File: src/rtl/mem_access_pkg.sv
// rtl/mem_access_pkg.sv - memory-op codes, FSM states and lane helpers for mem_access
package mem_access_pkg;

    localparam logic ENABLE  = 1'b1;
    localparam logic DISABLE = 1'b0;

    localparam int MEM_OP_BUS = 4;
    typedef logic [MEM_OP_BUS-1:0] mem_op_t;

    localparam mem_op_t MEM_OP_NONE = 4'd0;
    localparam mem_op_t MEM_OP_LB   = 4'd1;
    localparam mem_op_t MEM_OP_LBU  = 4'd2;
    localparam mem_op_t MEM_OP_LH   = 4'd3;
    localparam mem_op_t MEM_OP_LHU  = 4'd4;
    localparam mem_op_t MEM_OP_LW   = 4'd5;
    localparam mem_op_t MEM_OP_SB   = 4'd6;
    localparam mem_op_t MEM_OP_SH   = 4'd7;
    localparam mem_op_t MEM_OP_SW   = 4'd8;

    typedef enum logic {
        STATE_IDLE = 1'b0,
        STATE_REQ  = 1'b1
    } state_e;

    // Lane mask for lane 0; zero marks a non-memory op (including codes 9-15).
    function automatic logic [3:0] op_base_mask(input mem_op_t op);
        case (op)
            MEM_OP_LB, MEM_OP_LBU, MEM_OP_SB: return 4'b0001;
            MEM_OP_LH, MEM_OP_LHU, MEM_OP_SH: return 4'b0011;
            MEM_OP_LW, MEM_OP_SW:             return 4'b1111;
            default:                          return 4'b0000;
        endcase
    endfunction

    function automatic logic op_is_load(input mem_op_t op);
        return (op >= MEM_OP_LB) && (op <= MEM_OP_LW);
    endfunction

    function automatic logic op_is_store(input mem_op_t op);
        return (op >= MEM_OP_SB) && (op <= MEM_OP_SW);
    endfunction

    function automatic logic op_aligned(input mem_op_t op, input logic [1:0] lane);
        case (op_base_mask(op))
            4'b0011: return !lane[0];
            4'b1111: return lane == 2'b00;
            default: return 1'b1;
        endcase
    endfunction

endpackage

File: src/rtl/load_extend.sv
// rtl/load_extend.sv - selects the addressed lane of a read word and sign/zero extends it
module load_extend
    import mem_access_pkg::*;
(
    input  mem_op_t     mem_op,
    input  logic [1:0]  lane,
    input  logic [31:0] rdata,
    output logic [31:0] data
);

    logic [31:0] shifted;

    assign shifted = rdata >> {lane, 3'b000};

    always_comb begin
        data = rdata;
        case (mem_op)
            MEM_OP_LB:  data = {{24{shifted[7]}}, shifted[7:0]};
            MEM_OP_LBU: data = {24'h0, shifted[7:0]};
            MEM_OP_LH:  data = {{16{shifted[15]}}, shifted[15:0]};
            MEM_OP_LHU: data = {16'h0, shifted[15:0]};
            default:    data = rdata;
        endcase
    end

endmodule

File: src/rtl/mem_access.sv
// rtl/mem_access.sv - MEM pipeline stage: req/ack data-memory access and registered writeback
module mem_access
    import mem_access_pkg::*;
#(
    parameter int ADDR_WIDTH     = 32,
    parameter int REG_ADDR_WIDTH = 5,
    parameter int DATA_WIDTH     = 32
) (
    input  logic                      clock,
    input  logic                      reset,
    input  logic                      in_valid,
    input  logic [MEM_OP_BUS-1:0]     in_mem_op,
    input  logic [ADDR_WIDTH-1:0]     in_addr,
    input  logic [DATA_WIDTH-1:0]     in_store_data,
    input  logic                      input_write_enable,
    input  logic [REG_ADDR_WIDTH-1:0] input_write_addr,
    input  logic [DATA_WIDTH-1:0]     input_write_data,
    input  logic                      flush,
    output logic                      stall,
    output logic                      mem_req,
    output logic                      mem_we,
    output logic [ADDR_WIDTH-1:0]     mem_addr,
    output logic [3:0]                mem_byte_sel,
    output logic [DATA_WIDTH-1:0]     mem_wdata,
    input  logic                      mem_ack,
    input  logic [DATA_WIDTH-1:0]     mem_rdata,
    output logic                      wb_valid,
    output logic                      write_enable,
    output logic [REG_ADDR_WIDTH-1:0] write_addr,
    output logic [DATA_WIDTH-1:0]     write_data,
    output logic                      exc_misaligned
);

    if (DATA_WIDTH != 32) begin : g_bad_width
        $error("mem_access supports DATA_WIDTH == 32 only");
    end

    state_e                    state;
    mem_op_t                   op_r;
    logic [1:0]                lane_r;
    logic                      we_r;
    logic [REG_ADDR_WIDTH-1:0] waddr_r;
    logic [DATA_WIDTH-1:0]     wdata_r;
    logic                      dropped;

    logic [3:0]            base_mask;
    logic [1:0]            lane;
    logic                  is_mem;
    logic                  aligned;
    logic                  accept;
    logic                  misaligned;
    logic [DATA_WIDTH-1:0] store_rep;
    logic [DATA_WIDTH-1:0] load_data;

    assign base_mask  = op_base_mask(in_mem_op);
    assign lane       = in_addr[1:0];
    assign is_mem     = |base_mask;
    assign aligned    = op_aligned(in_mem_op, lane);
    assign accept     = (state == STATE_IDLE) && in_valid && is_mem && aligned;
    assign misaligned = in_valid && is_mem && !aligned;
    assign stall      = (state == STATE_REQ) || accept;

    always_comb begin
        store_rep = in_store_data;
        case (base_mask)
            4'b0001: store_rep = {4{in_store_data[7:0]}};
            4'b0011: store_rep = {2{in_store_data[15:0]}};
            default: store_rep = in_store_data;
        endcase
    end

    load_extend u_load_extend (
        .mem_op (op_r),
        .lane   (lane_r),
        .rdata  (mem_rdata),
        .data   (load_data)
    );

    always_ff @(posedge clock or posedge reset) begin
        if (reset) begin
            state          <= STATE_IDLE;
            op_r           <= MEM_OP_NONE;
            lane_r         <= '0;
            we_r           <= DISABLE;
            waddr_r        <= '0;
            wdata_r        <= '0;
            dropped        <= DISABLE;
            mem_req        <= DISABLE;
            mem_we         <= DISABLE;
            mem_addr       <= '0;
            mem_byte_sel   <= '0;
            mem_wdata      <= '0;
            wb_valid       <= DISABLE;
            write_enable   <= DISABLE;
            write_addr     <= '0;
            write_data     <= '0;
            exc_misaligned <= DISABLE;
        end else begin
            case (state)
                STATE_IDLE: begin
                    wb_valid       <= DISABLE;
                    exc_misaligned <= DISABLE;
                    if (accept) begin
                        state        <= STATE_REQ;
                        mem_req      <= ENABLE;
                        mem_we       <= op_is_store(in_mem_op);
                        mem_addr     <= {in_addr[ADDR_WIDTH-1:2], 2'b00};
                        mem_byte_sel <= base_mask << lane;
                        mem_wdata    <= store_rep;
                        op_r         <= in_mem_op;
                        lane_r       <= lane;
                        we_r         <= input_write_enable;
                        waddr_r      <= input_write_addr;
                        wdata_r      <= input_write_data;
                        dropped      <= flush;
                    end else if (in_valid) begin
                        // Misaligned accesses retire here too, with the write suppressed.
                        wb_valid       <= !flush;
                        exc_misaligned <= misaligned && !flush;
                        write_enable   <= input_write_enable && !misaligned;
                        write_addr     <= input_write_addr;
                        write_data     <= input_write_data;
                    end
                end
                STATE_REQ: begin
                    if (mem_ack) begin
                        state        <= STATE_IDLE;
                        mem_req      <= DISABLE;
                        wb_valid     <= !(dropped || flush);
                        write_enable <= we_r && op_is_load(op_r);
                        write_addr   <= waddr_r;
                        write_data   <= op_is_load(op_r) ? load_data : wdata_r;
                        dropped      <= DISABLE;
                    end else begin
                        dropped <= dropped || flush;
                    end
                end
                default: state <= STATE_IDLE;
            endcase
        end
    end

endmodule

File: config.mk
export PLATFORM = asap7
export DESIGN_NAME = mem_access
export DESIGN_NICKNAME = d
export VERILOG_FILES = /design/src/rtl/mem_access_pkg.sv /design/src/rtl/load_extend.sv /design/src/rtl/mem_access.sv
export SDC_FILE = /design/constraint.sdc
export NUM_CORES = 1
export LEC_CHECK = 0
export BUFFER_PORTS_ARGS = -buffer_cell BUFx2_ASAP7_75t_R
export CORE_ASPECT_RATIO = 2
export CORE_MARGIN = 1
export CORE_UTILIZATION = 55
export CORNER = BC
export DETAILED_ROUTE_END_ITERATION = 10
export PLACE_DENSITY = 0.83
export SKIP_LAST_GASP = 1
export SYNTH_ARGS = -nofsm -noshare
export SYNTH_HDL_FRONTEND = slang
export SYNTH_SLANG_ARGS = --single-unit
export TNS_END_PERCENT = 1
File: constraint.sdc
# times in ps, capacitances in fF
create_clock -name clock -period 380 [get_ports clock]
set_input_delay 76 -clock clock [delete_from_list [all_inputs] [get_ports clock]]
set_output_delay 76 -clock clock [all_outputs]
set_load 1 [all_outputs]
==> run metrics <==
status completed; Buffers on Ports 251; I/O pin count 254; RSZ-0062 raised after global routing false; Critical Path Slowest Stage Cell OR3x4; multi-input logic area 55.5 um^2; Clock Latency Late Sink 61 ps; clock-pin slew on the worst setup and hold paths 11 ps; postcts setup bufs 0; # placed instances 1428; CTS Hold Buffers Added 0; synth warn 1; clk sinks between 150 and 200; grt ovf 0; Setup TNS 0 ps; post-synthesis average cell area 0.139 um^2; RePlAce Congestion roughly 0.55; DRT iter0 DRCs 254; min Tclk post-route 318 ps; DR vias 9826; diodes inserted 0; Seq/Total Area, Yosys 0.461; RR Endpoint write_data[31]$_DFFE_PP0P_; Core Region 228 um^2; first-pass GRT wire length 4830 um; clk_skew 5.98 ps; CP most frequent cell BUFx2; routed length on M4 339 um; PnR worst setup slack 61.6 ps; Pre-antenna DRT Iters 4; total CTS buffers 17; ratio of total power to cell area 16300 nW/um^2; DP Worst Slack between 60 and 70 ps; share of layout cells above drive strength 1 0.425; Clock Path Buffers 2; initial core utilization 0.556; Worst setup EP type output pin; Die Y 23.5 um; P_leak 79.7 nW; Rows between 70 and 80; Seq cells post-synth 154; f_max 3140 MHz; Hold WC Path Type in2async; antenna-violating nets left 0; Design Area, Final between 150 and 200 um^2; CTS H-tree depth 4; post-DP HPWL 2400 um; Hold Fails Final Rpt 0; Area growth syn-to-layout 26.2%; routed wl M3 1610 um; final setup vio count 0; die width approximately 13 um; R2R depth 6; placed cell areas ~150 um^2; peak supply drop approximately 0.009 V; Worst EP arrival 242 ps; CP Data Required Time 304 ps; Crit path buffers/inverters 3; largest fanout on the critical path 13; Slew @ Worst Pin 224 ps; Hold Worst Slack 24.7 ps; Max-cap violations 0; post-CTS sizing 0; Layout fillers 1181; Worst setup SP type input port; routed length per instance about 2.1 um; Synth cell types 37; FF-to-FF setup slack slightly below 90 ps; Finished Core Util 0.701; cell at the root of the clock tree BUFx8; largest net degree at the start of global routing 71; cell breakdown of the critical path BUFx2 > INVx1 > AND5x1 > AO21x1 > OR3x4 > NAND2x1 > BUFx2; post-synthesis instance total just over 900; CTS tree done; GRT Util Overall 0.127; Vias/cell 6.73; DIE AREA 299 um^2; fin. max-slew vios 0; final WL 3100 um; final std cells w/o fill 1460; FF+latch area 58.4 um^2; drc violations 0; final worst-path cycle share 0.838; R2R Path Start lane_r[1]$_DFFE_PP0P_; Slew headroom 0.301; M2 Wirelength 922 um; top cell family by delay on the critical path simple AND/OR/NAND/NOR gates; cell area after synthesis about 130 um^2; Tot Pwr 2.60 mW; nets about 1400; vias in the first global route 9285; Crit Path Class in2out; delay of the slowest critical-path stage 40 ps
## cell families (layout without fill, tap and decap cells)
group | count (synthesis) | in the layout | share of synthesized area
AO/OA/AOI/OAI | 324 | 324 | 0.295
buffers and inverters | 238 | 472 | 0.101
AND/OR/NAND/NOR | 194 | 194 | 0.140
flip-flops | 154 | 154 | 0.461
other | 2 | 156 | 0.000690
XOR/XNOR | 2 | 2 | 0.00253
## final cells by class
type | count | area share
Sequential cell | 154 | 0.365
Multi-Input combinational cell | 520 | 0.347
Timing Repair Buffer | 266 | 0.124
Inverter | 174 | 0.0479
Tie cell | 156 | 0.0427
Clock buffer | 22 | 0.0394
Tap cell | 158 | 0.0288
Clock inverter | 10 | 0.00474
## worst max-delay path by stage
stage                 startpoint                 endpoint  cells past startpoint
floorplan                  reset      dropped$_DFFE_PP0P_                      1
global placement    in_mem_op[3]                    stall                      7
detailed placement  in_mem_op[3]  wdata_r[29]$_DFFE_PP0P_                      8
CTS                 in_mem_op[3]                    stall                      7
global route        in_mem_op[3]                    stall                      7
finish              in_mem_op[3]                    stall                      7
## per-layer routing
layer | global-route usage | vias to the layer above
M1 | - | 3657
M2 | 0.241 | 5326
M3 | 0.268 | 683
M4 | 0.0468 | 158
M5 | 0.0678 | 2
M6 | 0 | 0
M7 | 0 | -
## state kept, by name, summed over array words and instances (netlist names), 2 cells and up
| name | count |
|---|---|
| mem_addr | 30 |
| mem_byte_sel | 4 |
| lane_r | 2 |
| waddr_r | 5 |
| write_addr | 5 |
| write_data | 32 |
| mem_wdata | 32 |
| wdata_r | 32 |
| op_r | 4 |
## cells in the mapped netlist, drive strengths merged
cell type | count | share of area
INV | 174 | 0.060
DFFASRHQN | 154 | 0.46
OA21 | 111 | 0.089
NAND2 | 100 | 0.069
BUF | 64 | 0.041
OA211 | 52 | 0.048
AO21 | 46 | 0.032
OR2 | 44 | 0.030
AOI22 | 32 | 0.037
AOI21 | 30 | 0.028
OR5 | 16 | 0.015
AND2 | 15 | 0.010
OA22 | 14 | 0.016
AO221 | 8 | 0.0092
AO222 | 8 | 0.011
AO22 | 8 | 0.0083
AND3 | 7 | 0.0048
OAI21 | 6 | 0.0055
OR3 | 5 | 0.0035
NOR2 | 3 | 0.0021
OAI22 | 3 | 0.0035
AO32 | 2 | 0.0018
OA31 | 2 | 0.0035
XNOR2 | 2 | 0.0025
AND4 | 1 | 0.00081
AND5 | 1 | 0.00092
AO33 | 1 | 0.0012
AOI211 | 1 | 0.0014
NOR3 | 1 | 0.0023
OR4 | 1 | 0.00081
TIEHI | 1 | 0.00035
TIELO | 1 | 0.00035
## placed cells by master, fill, tap and decap left out, types with 4 or more instances in the layout
master	synthesis	layout
BUFx16f	0	16
AO222x2	8	8
OA22x2	14	14
OR5x1	16	16
BUFx6f	4	4
OR2x2	44	44
BUFx3	7	11
AOI21x1	30	30
INVx1	173	172
AND3x1	7	6
NAND2x1	99	99
AO22x1	8	8
OAI21x1	6	6
INVx3	0	9
OA21x2	111	111
DFFASRHQNx1	154	154
BUFx8	0	4
AOI22x1	32	32
AO21x1	46	46
AND2x2	15	15
TIEHIx1	1	154
OA211x2	52	52
BUFx2	50	251
AO221x1	8	8
OR3x1	5	4
## worst register-to-register path, stage delays in order, from the launching register on
cell         delay (ps)
DFFASRHQNx1          69
INVx1                49
AO21x1               29
AO22x1               22
OA211x2              25
AOI21x1              56
AOI22x1              28
## power by group
part / internal [mW] / leakage [nW] / switching, mW
registers: 0.828 / 18.8 / 0.126
clock network: 0.485 / 6.81 / 0.278
logic: 0.459 / 54.1 / 0.428
Note: power is estimated with default switching activity, not from simulation.
